`config.mk`:
```
export PLATFORM = ihp-sg13g2
export DESIGN_NAME = cpu_cmd_driver_flat
export DESIGN_NICKNAME = d
export VERILOG_FILES = /design/src/rtl/cpu_cmd_driver_if.sv /design/src/rtl/cpu_cmd_driver.sv /design/src/flat_wrapper.sv
export SDC_FILE = /design/constraint.sdc
export NUM_CORES = 1
export LEC_CHECK = 0
export BUFFER_PORTS_ARGS = -buffer_cell sg13g2_buf_2
export CORE_MARGIN = 20
export CORE_UTILIZATION = 53
export CTS_CLUSTER_SIZE = 7
export DETAILED_ROUTE_END_ITERATION = 6
export PLACE_DENSITY = 0.91
export SLEW_MARGIN = 20
export SYNTH_ARGS = -nofsm -noshare
export SYNTH_HDL_FRONTEND = slang
export SYNTH_SLANG_ARGS = --single-unit
```
`constraint.sdc`:
```
create_clock -name clk -period 3.6 [get_ports clk]
set_input_delay 0.36 -clock clk [delete_from_list [all_inputs] [get_ports clk]]
set_output_delay 0.36 -clock clk [all_outputs]
set_load 0.02 [all_outputs]
```
`src/rtl/cpu_cmd_driver_if.sv`:
```
// cpu_cmd_driver_if: host-side command and result handshakes of cpu_cmd_driver
// Ports: cmd_valid/cmd_ready with cmd_load, cmd_reg, cmd_op, cmd_data, cmd_cin, cmd_cout;
//        res_valid/res_ready with res_data. master = host, slave = driver.
interface cpu_cmd_driver_if;
    logic       cmd_valid;
    logic       cmd_ready;
    logic       cmd_load;
    logic [2:0] cmd_reg;
    logic [3:0] cmd_op;
    logic [7:0] cmd_data;
    logic       cmd_cin;
    logic       cmd_cout;
    logic       res_valid;
    logic       res_ready;
    logic [7:0] res_data;
    modport master (
        output cmd_valid, cmd_load, cmd_reg, cmd_op, cmd_data, cmd_cin, cmd_cout, res_ready,
        input  cmd_ready, res_valid, res_data
    );
    modport slave (
        input  cmd_valid, cmd_load, cmd_reg, cmd_op, cmd_data, cmd_cin, cmd_cout, res_ready,
        output cmd_ready, res_valid, res_data
    );
endinterface

```
`src/rtl/cpu_cmd_driver.sv`:
```
// cpu_cmd_driver: issues one host command at a time on the CPU strobe interface and returns ALU results
// Ports: clk, rst (async active-high); host (slave modport): command and result handshakes;
//        busy (state not IDLE), cmd_count (accepted commands, wraps);
//        cpu_ce/cpu_load/cpu_cin/cpu_cout/cpu_opcode/cpu_data_in: registered CPU strobe and fields;
//        cpu_data_out: CPU accumulator, sampled OP_LATENCY cycles after the strobe leaves.
module cpu_cmd_driver #(
    parameter int OP_LATENCY = 2
) (
    input  logic                clk,
    input  logic                rst,
    cpu_cmd_driver_if.slave     host,
    output logic                busy,
    output logic [15:0]         cmd_count,
    output logic                cpu_ce,
    output logic                cpu_load,
    output logic                cpu_cin,
    output logic                cpu_cout,
    output logic [6:0]          cpu_opcode,
    output logic [7:0]          cpu_data_in,
    input  logic [7:0]          cpu_data_out
);
    typedef enum logic [1:0] {IDLE, ISSUE, WAIT, RESP} state_t;
    localparam int CW = $clog2(OP_LATENCY);
    state_t state_q, state_d;
    logic [CW-1:0] cnt_q;
    logic accept;
    assign accept         = host.cmd_valid && state_q == IDLE;
    assign host.cmd_ready = state_q == IDLE;
    assign busy           = state_q != IDLE;
    always_ff @(posedge clk or posedge rst) begin
        if (rst) state_q <= IDLE;
        else     state_q <= state_d;
    end
    // cpu_load is only nonzero during ISSUE, so it doubles as the captured command type there
    always_comb begin
        state_d = state_q;
        case (state_q)
            IDLE:    state_d = accept ? ISSUE : IDLE;
            ISSUE:   state_d = cpu_load ? IDLE : WAIT;
            WAIT:    state_d = cnt_q == '0 ? RESP : WAIT;
            RESP:    state_d = host.res_ready ? IDLE : RESP;
            default: state_d = IDLE;
        endcase
    end
    // The cpu_* flops are the capture registers, so the strobe and fields are glitch-free
    always_ff @(posedge clk or posedge rst) begin
        if (rst) begin
            cpu_ce        <= 1'b0;
            cpu_load      <= 1'b0;
            cpu_cin       <= 1'b0;
            cpu_cout      <= 1'b0;
            cpu_opcode    <= '0;
            cpu_data_in   <= '0;
            cmd_count     <= '0;
            cnt_q         <= '0;
            host.res_valid <= 1'b0;
            host.res_data  <= '0;
        end else begin
            cpu_ce   <= accept;
            cpu_load <= accept ? host.cmd_load : 1'b0;
            if (accept) begin
                cpu_opcode  <= {host.cmd_reg, host.cmd_op};
                cpu_data_in <= host.cmd_data;
                cpu_cin     <= host.cmd_cin;
                cpu_cout    <= host.cmd_cout;
                cmd_count   <= cmd_count + 16'd1;
            end
            if (state_q == ISSUE)
                cnt_q <= CW'(OP_LATENCY - 1);
            else if (state_q == WAIT && cnt_q != '0)
                cnt_q <= cnt_q - 1'b1;
            if (state_q == WAIT && cnt_q == '0) begin
                host.res_data  <= cpu_data_out;
                host.res_valid <= 1'b1;
            end else if (state_q == RESP && host.res_ready) begin
                host.res_valid <= 1'b0;
            end
        end
    end
endmodule
```
`src/flat_wrapper.sv`:
```
// flat-port wrapper written by rule: the top's interface ports become plain ports
module cpu_cmd_driver_flat 
#(
    parameter int OP_LATENCY = 2
)
  (clk, rst, busy, cmd_count, cpu_ce, cpu_load, cpu_cin, cpu_cout, cpu_opcode, cpu_data_in, cpu_data_out, host_cmd_valid, host_cmd_load, host_cmd_reg, host_cmd_op, host_cmd_data, host_cmd_cin, host_cmd_cout, host_res_ready, host_cmd_ready, host_res_valid, host_res_data);
  cpu_cmd_driver_if host_i ();
  input  logic clk;
  input  logic rst;
  output logic busy;
  output logic [15:0] cmd_count;
  output logic cpu_ce;
  output logic cpu_load;
  output logic cpu_cin;
  output logic cpu_cout;
  output logic [6:0] cpu_opcode;
  output logic [7:0] cpu_data_in;
  input  logic [7:0] cpu_data_out;
  input wire logic [$bits(host_i.cmd_valid)-1:0] host_cmd_valid;
  input wire logic [$bits(host_i.cmd_load)-1:0] host_cmd_load;
  input wire logic [$bits(host_i.cmd_reg)-1:0] host_cmd_reg;
  input wire logic [$bits(host_i.cmd_op)-1:0] host_cmd_op;
  input wire logic [$bits(host_i.cmd_data)-1:0] host_cmd_data;
  input wire logic [$bits(host_i.cmd_cin)-1:0] host_cmd_cin;
  input wire logic [$bits(host_i.cmd_cout)-1:0] host_cmd_cout;
  input wire logic [$bits(host_i.res_ready)-1:0] host_res_ready;
  output wire logic [$bits(host_i.cmd_ready)-1:0] host_cmd_ready;
  output wire logic [$bits(host_i.res_valid)-1:0] host_res_valid;
  output wire logic [$bits(host_i.res_data)-1:0] host_res_data;
  assign host_i.cmd_valid = host_cmd_valid;
  assign host_i.cmd_load = host_cmd_load;
  assign host_i.cmd_reg = host_cmd_reg;
  assign host_i.cmd_op = host_cmd_op;
  assign host_i.cmd_data = host_cmd_data;
  assign host_i.cmd_cin = host_cmd_cin;
  assign host_i.cmd_cout = host_cmd_cout;
  assign host_i.res_ready = host_res_ready;
  assign host_cmd_ready = host_i.cmd_ready;
  assign host_res_valid = host_i.res_valid;
  assign host_res_data = host_i.res_data;
  cpu_cmd_driver #(.OP_LATENCY(OP_LATENCY)) u_core (.clk(clk), .rst(rst), .host(host_i), .busy(busy), .cmd_count(cmd_count), .cpu_ce(cpu_ce), .cpu_load(cpu_load), .cpu_cin(cpu_cin), .cpu_cout(cpu_cout), .cpu_opcode(cpu_opcode), .cpu_data_in(cpu_data_in), .cpu_data_out(cpu_data_out));
endmodule
```
; Word level (Yosys, flattened, before mapping)
; Index checks and enable logic that the tools add are counted.
[op_classes]
add_sub_neg = 2
eq_ne = 3
mux = 10
n_bitwise = 1
n_reduce_logical = 8
[ops]
columns = operator, count
row1 = $add 16x1->16 const B, 1
row2 = $pmux 2 s4, 1
row3 = $mux 1, 7
row4 = $reduce_bool 2->1, 3
row5 = $eq 2x2->1 const B, 2
row6 = $logic_and 1x1->1, 4
row7 = $mux 2, 2
row8 = $eq 2x1->1 const B, 1
row9 = $logic_not 2->1, 1
row10 = $not 1->1, 1
row11 = $sub 1x1->1 const B, 1
[totals]
reg_bits = 47
in_bits = 30
out_inout_bits = 46
wordCells = 35

; Logic depth before layout (Yosys ltp)
; Gate-level depths: netlist (run 1).
[depth]
depth_word = 4
mapped_depth = 6
depth_no_buf = 4

; Worst setup path after synthesis (run 1)
; OpenSTA, ideal clock, no wires.
[synth_path]
path_kind = input-to-reg
start = input host_cmd_valid
end = register u_core.cmd_count[10]
setup_ps = 125
t_arrival_ps = 977
required_ps = 3475
slack_ps = 2498
cell_stages = 5
n_path_buf = 1
cell_sequence = nand2_1 -> or4_1 -> buf_4 -> nor4_2 -> xor2_1
[synth_via]
elab_chain_cells = 1
[synth_rtl]
columns = element, line_no
row1 = from (decl), flat_wrapper.sv:19  ; input wire logic [$bits(host_i.cmd_valid)-1:0] host_cmd_valid;
row2 = $logic_and 1x1->1, cpu_cmd_driver.sv:27  ; assign accept = host.cmd_valid && state_q == IDLE;
row3 = to (signal assigned), cpu_cmd_driver.sv:66  ; cmd_count <= cmd_count + 16'd1;
row4 = to (decl), cpu_cmd_driver.sv:13  ; output logic [15:0] cmd_count,
; No other way between the ends.
; A chain may end at the register's enable or synchronous reset.

; Final worst setup path (run 1)
[layout_path]
start = register u_core.state_q[0]
end = register u_core.cpu_data_in[5]
[layout_via]
elab_chain_cells = 2
[layout_rtl]
columns = element, line_no
row1 = from (decl), cpu_cmd_driver.sv:24  ; state_t state_q, state_d;
row2 = from (signal assigned), cpu_cmd_driver.sv:32  ; else state_q <= state_d;
row3 = $logic_not 2->1, cpu_cmd_driver.sv:27
row4 = $logic_and 1x1->1, cpu_cmd_driver.sv:27
row5 = to (signal assigned), cpu_cmd_driver.sv:63  ; cpu_data_in <= host.cmd_data;
row6 = to (decl), cpu_cmd_driver.sv:19  ; output logic [7:0] cpu_data_in,
; No other way between the ends.

==> flow_summary.toml, run 1 <==
[timing]
min_period_over_period_pct = 35.6
hold_viol = 0
finalSetupTns_ps = 0
maxSlewHeadroom_pct = 88.0
rsz0062_at_grt = "false"
finClkSkew_ps = 5.40
setup_viol = 0
actual_slew_at_the_worst_max_slew_pin_ps = 301
drv_fanout = 0
fmax_mhz = 779
timing.final.crit_period_ps = 1280
slew_viol_final = 0

[cells_and_area]
final_net_count = 261
final_layout_size_suffix_gt1_share_pct = 38.3
final_cells = 230
storage_cell_area_um2 = 2300
total_area_of_multi_input_combinational_cells_um2 = 1090
area.growth.synth_to_final_pct = 24.0
insertedDiodeCount = 0
n_fill_cell = 277

[global_routing]
vias_in_the_first_global_route = 1328
grt.overflow.total = 0
antenna_found_initial = 0
wire_length_of_the_first_global_routing_pass_mm = 9.36
grt_max_degree = 9
gr-usage-all-layers_pct = 6.06

[floorplanning]
core-area_um2 = 6100
tapcell.inserted = 0
std_cell_rows = 20
die_area_um2 = 14700
ports_placed_on_the_boundary = 76
initial_core_util_pct = 57.1
die_w_um = 121
dieHeight_um = 121

[setup_path]
r2r_start = "u_core.state_q[0]"
setup.worst_path.start = "u_core.state_q[0]"
critical_path_arrival_ps = 1380
setup.reg_to_reg.worst_slack_ps = 2320
cp.required_ps = 3700
cp_max_fo = 8
critical_path_class = "reg -> reg"
crit_cells = 5
critical_path.cell_chain = "or2_1 > inv_1 > and2_1 > buf_1 > mux2_1"
setup.worst_path.end_class = "register"
critical_path.max_stage_delay_ps = 250
slowest_cell_on_the_critical_path = "sg13g2_dfrbpq_1"
crit-reg2reg-capture = "u_core.cpu_data_in[5]"
setup.worst_path.start_class = "register"
critical_path.endpoint = "u_core.cpu_data_in[5]"
crit_buf_inv = 2
critical-path-top-delay-family = "simple AND/OR/NAND/NOR gates"
reg2regPathDepth = 5

[detailed_routing]
antenna_left = 0
total_via_count_after_detailed_routing = 1257
drt_first_iter_violations = 69
routed_wl_mm = 6.45
detail_route.vias_per_cell = 5.47
drc = 0
firstDrtPassIters = 4
wl_per_cell_um = 28.0

[placed_design]
dpl.cell_count = 220
place.gp.congestion = 0.550
dpl.hpwl_mm = 5.17
portBuffers = 75

[clocking]
clock_tree.root_cell = "sg13g2_buf_4"
insertion_delay_ps = 220
tritoncts = "done"
post_cts.repair.setup_buffers = 0
cts_repair_resize_count = 0
cts.reportedPaths.clkPinSlew_ps = 50
cts.sink_count = 47
cts.hold.buffers_added = 0
h_tree_depth_reported_by_cts = 3
tritoncts.num_buffers = 9
cts-root-to-sink-buffers = 2

[run]
drv_cap = 0

[yosys]
synth_warnings = 1
synth.lib_cells_used.distinct = 23
syn-mean-instance-area_um2 = 24.9
synth_cells = 140
synth_fp_nets = 170
synth.ff_latch_count = 47
syn-cell-area_um2 = 3480
synth-seq-area-share_pct = 66.1

[pwr]
irDropWorstVdd_mv = 2.06
power.density_cell_area_nw_per_um2 = 390
power.leakage_nw = 139

[worst_hold_path]
holdCritPathClass = "in -> reg"

[status]
result_of_the_run = "finished, final reports clean"
sequential cells by signal (all words and copies together) (netlist names):
register / cells
u_core.cpu_cout: 1
u_core.cnt_q: 1
u_core.cpu_cin: 1
u_core.cpu_ce: 1
u_core.host.res_data: 8
u_core.cpu_data_in: 8
u_core.cpu_load: 1
u_core.host.res_valid: 1
u_core.cpu_opcode: 7
u_core.cmd_count: 16
u_core.state_q: 2
stage by stage:
| stage | hold slack (ps) | instance area, um^2 | setup WS (ps) | power, W | util [%] |
|---|---|---|---|---|---|
| floorplan | 316 | 3480 | 2210 | 0.00131 | - |
| global placement | 282 | 4180 | 2260 | 0.00149 | 68.6 |
| detailed placement | 282 | 4180 | 2190 | 0.00150 | 68.6 |
| CTS | 272 | 4320 | 2310 | 0.00170 | 70.8 |
| global route | 262 | 4320 | 2250 | 0.00175 | 70.8 |
| finish | 279 | 4320 | 2320 | 0.00168 | 70.8 |
final cells by class:
type                    instances  share of cell area [%]
repair buffers                 84                    17.3
inverters                       7                   0.883
multi-input cells              82                    25.3
flip-flops and latches         47                    53.3
clock buffers                   9                    3.03
clock inverters                 1                   0.126
cells by family after synthesis:
logic type             synth area share (%)
multiplexers                           13.0
AND/OR/NAND/NOR                        9.80
flip-flops                             66.1
AO/OA/AOI/OAI                          1.93
XOR/XNOR                               6.67
buffers and inverters                  2.45
how the worst min path moves through the flow:
stage,startpoint,end,slack [ps],cells after the start
floorplan,u_core.state_q[1],u_core.state_q[0],320,2
global placement,u_core.cmd_count[0],u_core.cmd_count[0],280,1
detailed placement,u_core.cmd_count[9],u_core.cmd_count[9],280,1
CTS,host_cmd_load,u_core.cpu_load,270,2
global route,host_cmd_load,u_core.cpu_load,260,2
finish,host_cmd_load,u_core.cpu_load,280,2
synth_stat cells, drive strengths merged:
library cell / number / area (um^2)
a21o: 3 / 38.1
a22oi: 1 / 10.8
and2: 5 / 45.4
buf: 4 / 47.2
dfrbpq: 47 / 2300
inv: 7 / 38.1
mux2: 25 / 454
nand2: 10 / 72.6
nand2b: 2 / 18.1
nand3: 3 / 27.2
nand4: 3 / 32.7
nor2: 3 / 25.4
nor2b: 1 / 9.07
nor3: 4 / 43.5
nor4: 2 / 43.5
o21ai: 2 / 18.1
or2: 1 / 9.07
or4: 1 / 14.5
xnor2: 10 / 145
xor2: 6 / 87.1
worst reg2reg max path, stage delays in order, from the launching register on:
cell and delay [ps]:
sg13g2_dfrbpq_1 250, sg13g2_or2_1 200, sg13g2_inv_1 60, sg13g2_and2_1 190, sg13g2_buf_1 250, sg13g2_mux2_1 220
cell usage in the layout, fill, tap and decap left out, types with 3 or more instances in the layout:
master            n
sg13g2_xor2_1     6
sg13g2_nand3_1    3
sg13g2_mux2_1    25
sg13g2_a21o_1     3
sg13g2_nand2_1   10
sg13g2_buf_1      9
sg13g2_and2_1     5
sg13g2_xnor2_1   10
sg13g2_buf_4      9
sg13g2_nor3_1     3
sg13g2_dfrbpq_1  47
sg13g2_nand4_1    3
sg13g2_buf_2     75
sg13g2_inv_1      8
layer usage:
metal   up-vias  wire (um)  global-route usage, %
Metal5        -          0                      0
Metal3        7       2570                   8.43
Metal1      693          -                      -
Metal4        0         19                      0
Metal2      557       3860                   16.9
power by group:
group          switching (W)  internal [W]  total [W]
Sequential         0.0000748      0.000955    0.00103
Clock               0.000104     0.0000927   0.000197
Combinational       0.000229      0.000227   0.000456
(Power assumes the default switching activity.)
==> run 2, diff against run 1 <==
- CORE_UTILIZATION: 53 -> 45
- PLACE_DENSITY: 0.91 -> 0.82
- clock period: 3.6 -> 1.18 ns (I/O delays scaled with it)
==> flow_summary.toml, run 2 (same netlist as run 1, synthesis figures left out) <==
[status]
result_of_the_run = "finished, final reports clean"

[setup_path]
setup.worst_path.start_class = "register"
setup.worst_path.end_class = "register"
critical_path_arrival_ps = 1220
setup.worst_path.start = "u_core.state_q[1]"
cp_max_fo = 6
critical_path_class = "reg -> reg"
cp.required_ps = 1290
r2r_start = "u_core.state_q[1]"

[detailed_routing]
routed_wl_mm = 6.52
antenna_left = 0
total_via_count_after_detailed_routing = 1269
drt_first_iter_violations = 47
firstDrtPassIters = 6
drc = 0
detail_route.vias_per_cell = 5.40
wl_per_cell_um = 27.7

[clocking]
tritoncts.num_buffers = 9
h_tree_depth_reported_by_cts = 3
cts.hold.buffers_added = 0
insertion_delay_ps = 230
cts.reportedPaths.clkPinSlew_ps = 50
clock_tree.root_cell = "sg13g2_buf_4"
tritoncts = "done"
cts.sink_count = 47
cts-root-to-sink-buffers = 2
cts_repair_resize_count = 0

[cells_and_area]
area.growth.synth_to_final_pct = 26.6
final_common_cell = "sg13g2_buf_2"
final_area_um2 = 4410
largest_register = "u_core.cmd_count"
largest_registers = "u_core.cmd_count (16), u_core.cpu_data_in (8), u_core.host.res_data (8)"
insertedDiodeCount = 0
final_layout_size_suffix_gt1_share_pct = 40.0
final_net_count = 266
final_cells = 235
flip_flop_count_of_the_largest_register_all_copies_and_words_added = 16
layout.cells.most_common_list = "sg13g2_buf_2 (78), sg13g2_dfrbpq_1 (47), sg13g2_mux2_1 (25), sg13g2_nand2_1 (10), sg13g2_xnor2_1 (10)"

[pwr]
irDropWorstVdd_mv = 11.8
design_power_total_w = 0.00518
power.density_cell_area_nw_per_um2 = 1180
power.leakage_nw = 209

[worst_hold_path]
holdCritPathClass = "in -> reg"
hp-start = "host_cmd_load"

[placed_design]
dpl.hpwl_mm = 5.18
place.gp.congestion = 0.526
portBuffers = 75
placement.cell_area_um2 = 4260
dpl.cell_count = 223

[timing]
finClkSkew_ps = 6.58
drv_fanout = 0
rsz0062_at_grt = "false"
finalSetupTns_ps = 0
slew_viol_final = 0
timing.final.crit_period_ps = 1120
maxSlewHeadroom_pct = 87.7
hold_viol = 0
fmax_mhz = 893
setup_viol = 0
min_period_over_period_pct = 94.9
actual_slew_at_the_worst_max_slew_pin_ps = 308

[global_routing]
gr-usage-all-layers_pct = 5.71
wire_length_of_the_first_global_routing_pass_mm = 9.63
antenna_found_initial = 0
grt_max_degree = 9
grt.overflow.total = 0
vias_in_the_first_global_route = 1346

[floorplanning]
core-area_um2 = 7260
std_cell_rows = 22
dieHeight_um = 128
ports_placed_on_the_boundary = 76
die_area_um2 = 16400
initial_core_util_pct = 47.9
die_w_um = 128
tapcell.inserted = 0

[run]
drv_cap = 0
## run 2: routing by layer
metal | global-route usage (%) | wire length (um) | vias to the layer above
Metal5 | 0 | 0 | -
Metal4 | 0 | 68 | 0
Metal3 | 8.79 | 2890 | 16
Metal2 | 14.8 | 3560 | 550
Metal1 | - | - | 703
## run 2: area by class of cell
type                            count  area [um^2]
Multi-Input combinational cell     82         1090
Inverter                            7         38.1
Timing Repair Buffer               89          836
Clock buffer                        9          131
Fill cell                         371         2860
Clock inverter                      1         5.44
Sequential cell                    47         2300
## run 2: power by group
| part | switching (W) | internal [W] |
|---|---|---|
| Clock | 0.000329 | 0.000283 |
| Sequential | 0.000196 | 0.00291 |
| Combinational | 0.000733 | 0.000731 |
## run 2: path summary, 6_finish.rpt
check | endpoint | slack, ps | cells past startpoint
max in group asynchronous | u_core.cmd_count[6] | 600 | 4
min in group asynchronous | u_core.cpu_opcode[0] | 200 | 2
max | u_core.cmd_count[10] | 60 | 4
min reg2reg | u_core.cmd_count[15] | 280 | 1
min | u_core.cpu_load | 40 | 2
max reg2reg | u_core.cmd_count[10] | 60 | 4
## run 2: per-stage QoR
step | setup slack (ps) | hold slack, ps | utilization (%)
finish | 60.4 | 39.5 | 60.7
global route | 12.8 | 16.2 | 60.7
CTS | 47.4 | 27.7 | 60.5
detailed placement | 46.4 | 272 | 58.6
floorplan | 33.0 | 199 | -
global placement | 128 | 271 | 58.6
## run 2: worst max-delay path, stage by stage (launching register included)
cell and delay (ps):
sg13g2_dfrbpq_1 190, sg13g2_or2_1 160, sg13g2_or4_1 320, sg13g2_nor4_2 200, sg13g2_xor2_1 130
## run 2: repair_timing
item / 4_1_cts / 5_1_grt
setup buffers: 0 / 2
endpoints found under the setup margin: 0 / 1
hold endpoints to repair: 0 / 0
==> run 3, diff against run 2 <==
- CORE_UTILIZATION: 45 -> 46
- CTS_BUF_LIST: unset -> sg13g2_buf_8
- PLACE_DENSITY: 0.82 -> 0.84
==> flow_summary.toml, run 3 (same netlist as run 1, synthesis figures left out) <==
[setup_path]
critical_path_arrival_ps = 1150
crit_buf_inv = 0
critical_path.max_stage_delay_ps = 280
reg2regPathDepth = 4
crit-reg2reg-capture = "u_core.cmd_count[10]"
cp.required_ps = 1230
critical-path-top-delay-family = "simple AND/OR/NAND/NOR gates"
setup.reg_to_reg.worst_slack_ps = 80
setup.worst_path.start_class = "register"
critical_path.cell_chain = "or2_1 > or4_1 > nor4_2 > xor2_1"
setup.worst_path.start = "u_core.state_q[1]"
cp_max_fo = 6
r2r_start = "u_core.state_q[1]"
crit_cells = 4
setup.worst_path.end_class = "register"
critical_path.endpoint = "u_core.cmd_count[10]"
slowest_cell_on_the_critical_path = "sg13g2_or4_1"
critical_path_class = "reg -> reg"

[clocking]
insertion_delay_ps = 170
clock_tree.root_cell = "sg13g2_buf_8"
h_tree_depth_reported_by_cts = 3
cts.sink_count = 47
cts.reportedPaths.clkPinSlew_ps = 30
tritoncts.num_buffers = 9
cts.hold.buffers_added = 0
tritoncts = "done"
cts-root-to-sink-buffers = 2

[cells_and_area]
flip_flop_count_of_the_largest_register_all_copies_and_words_added = 16
final_layout_size_suffix_gt1_share_pct = 40.0
final_common_cell = "sg13g2_buf_2"
final_net_count = 266
largest_register = "u_core.cmd_count"
insertedDiodeCount = 0
area.growth.synth_to_final_pct = 29.1
layout.cells.most_common_list = "sg13g2_buf_2 (76), sg13g2_dfrbpq_1 (47), sg13g2_mux2_1 (25), sg13g2_buf_8 (12)"
largest_registers = "u_core.cmd_count (16), u_core.cpu_data_in (8), u_core.host.res_data (8)"

[pwr]
p_comb_share_pct = 26.3
switching_share_pct = 23.6
irDropWorstVdd_mv = 7.66
design_power_total_w = 0.00551
clkPwrFrac_pct = 16.9
power.sequential.fraction_pct = 56.8
power.leakage_nw = 203
power.density_cell_area_nw_per_um2 = 1230
power.internal_w = 0.00421
total_switching_power_w = 0.00130

[timing]
timing.final.crit_period_ps = 1100
slew_viol_final = 0
finClkSkew_ps = 1.73
rsz0062_at_grt = "false"
hold_viol = 0
drv_fanout = 0
fmax_mhz = 906
min_period_over_period_pct = 93.5
setup_viol = 0
maxSlewHeadroom_pct = 90.7
finalSetupTns_ps = 0
actual_slew_at_the_worst_max_slew_pin_ps = 233

[detailed_routing]
drc = 0
firstDrtPassIters = 4
metal3RoutedLength_mm = 2.81
routed_wl_mm = 6.67
route.metal4.wl_um = 87
wl_metal2_mm = 3.77
total_via_count_after_detailed_routing = 1251
antenna_left = 0
drt_first_iter_violations = 49
wl_per_cell_um = 28.4
detail_route.vias_per_cell = 5.32

[status]
result_of_the_run = "finished, final reports clean"

[worst_hold_path]
holdCritPathClass = "in -> reg"

[global_routing]
wire_length_of_the_first_global_routing_pass_mm = 9.78
vias_in_the_first_global_route = 1401
grt.overflow.total = 0
antenna_found_initial = 0
grt_max_degree = 9
gr-usage-all-layers_pct = 5.77

[floorplanning]
initial_core_util_pct = 48.5
die_w_um = 127
dieHeight_um = 127
die_area_um2 = 16100
ports_placed_on_the_boundary = 76
core-area_um2 = 7190
tapcell.inserted = 0
std_cell_rows = 22

[placed_design]
dpl.hpwl_mm = 5.46
portBuffers = 75
place.gp.congestion = 0.519

[run]
drv_cap = 0
## run 3: cell count changes in the layout (fill, tap and decap cells not counted)
| cell | before | now |
|---|---|---|
| sg13g2_nor3_2 | 1 | 2 |
| sg13g2_buf_2 | 78 | 76 |
| sg13g2_nor3_1 | 3 | 2 |
| sg13g2_and2_2 | 0 | 1 |
| sg13g2_buf_4 | 9 | 0 |
| sg13g2_and2_1 | 5 | 4 |
| sg13g2_buf_8 | 3 | 12 |
| sg13g2_buf_1 | 8 | 10 |
## run 3: final cells by class
class                      instances  area, um^2
clock buffer                       9         212
clock inverter                     1        5.44
fill                             343        2690
inverter                           7        38.1
multi-input combinational         82        1100
sequential                        47        2300
timing repair buffer              89         833
## run 3: worst reg2reg max path: stages, from the launching register on
cell	delay (ps)
sg13g2_dfrbpq_1	210
sg13g2_or2_1	180
sg13g2_or4_1	280
sg13g2_nor4_2	190
sg13g2_xor2_1	120
## run 3: power groups by stage
stage          Clock, W  Sequential [W]  Combinational, W
6_report       0.000929         0.00313           0.00145
2_1_floorplan         0         0.00341          0.000582
3_3_place_gp          0         0.00314           0.00144
5_1_grt         0.00100         0.00318           0.00155
3_5_place_dp          0         0.00316           0.00146
4_1_cts        0.000948         0.00314           0.00147
## run 3: timing repair
item,in CTS,in global routing
hold endpoints to repair,0,0
setup buffers,0,2
setup endpoints to repair,0,17
resized for setup,0,2
## run 3: how the worst min path moves through the flow
stage	slack (ps)	depth (start not counted)	endpoint	from
CTS	90	2	u_core.cpu_load	host_cmd_load
detailed placement	270	1	u_core.cmd_count[15]	u_core.cmd_count[15]
floorplan	200	1	u_core.state_q[0]	host_res_ready
global placement	270	1	u_core.cmd_count[15]	u_core.cmd_count[15]
global route	90	2	u_core.cpu_load	host_cmd_load
finish	100	2	u_core.cpu_load	host_cmd_load
## run 3: routing by layer
layer	track usage [%]	vias to the layer above	part of all wire, %
Metal1	-	706	-
Metal2	15.4	538	57
Metal3	8.58	7	42
Metal4	0	0	1.3
Metal5	0	-	0
## run 3: metrics by stage
step | hold WS [ps] | utilization (%) | instance area, um^2 | setup slack (ps) | instances
CTS | 91.8 | 62.2 | 4470 | 39.6 | 233
detailed placement | 274 | 59.2 | 4250 | 26.1 | 223
global placement | 269 | 59.2 | 4250 | 112 | 223
global route | 85.9 | 62.6 | 4490 | 1.45 | 235
finish | 104 | 62.6 | 4490 | 76.2 | 235
floorplan | 199 | - | 3480 | 33.0 | 140
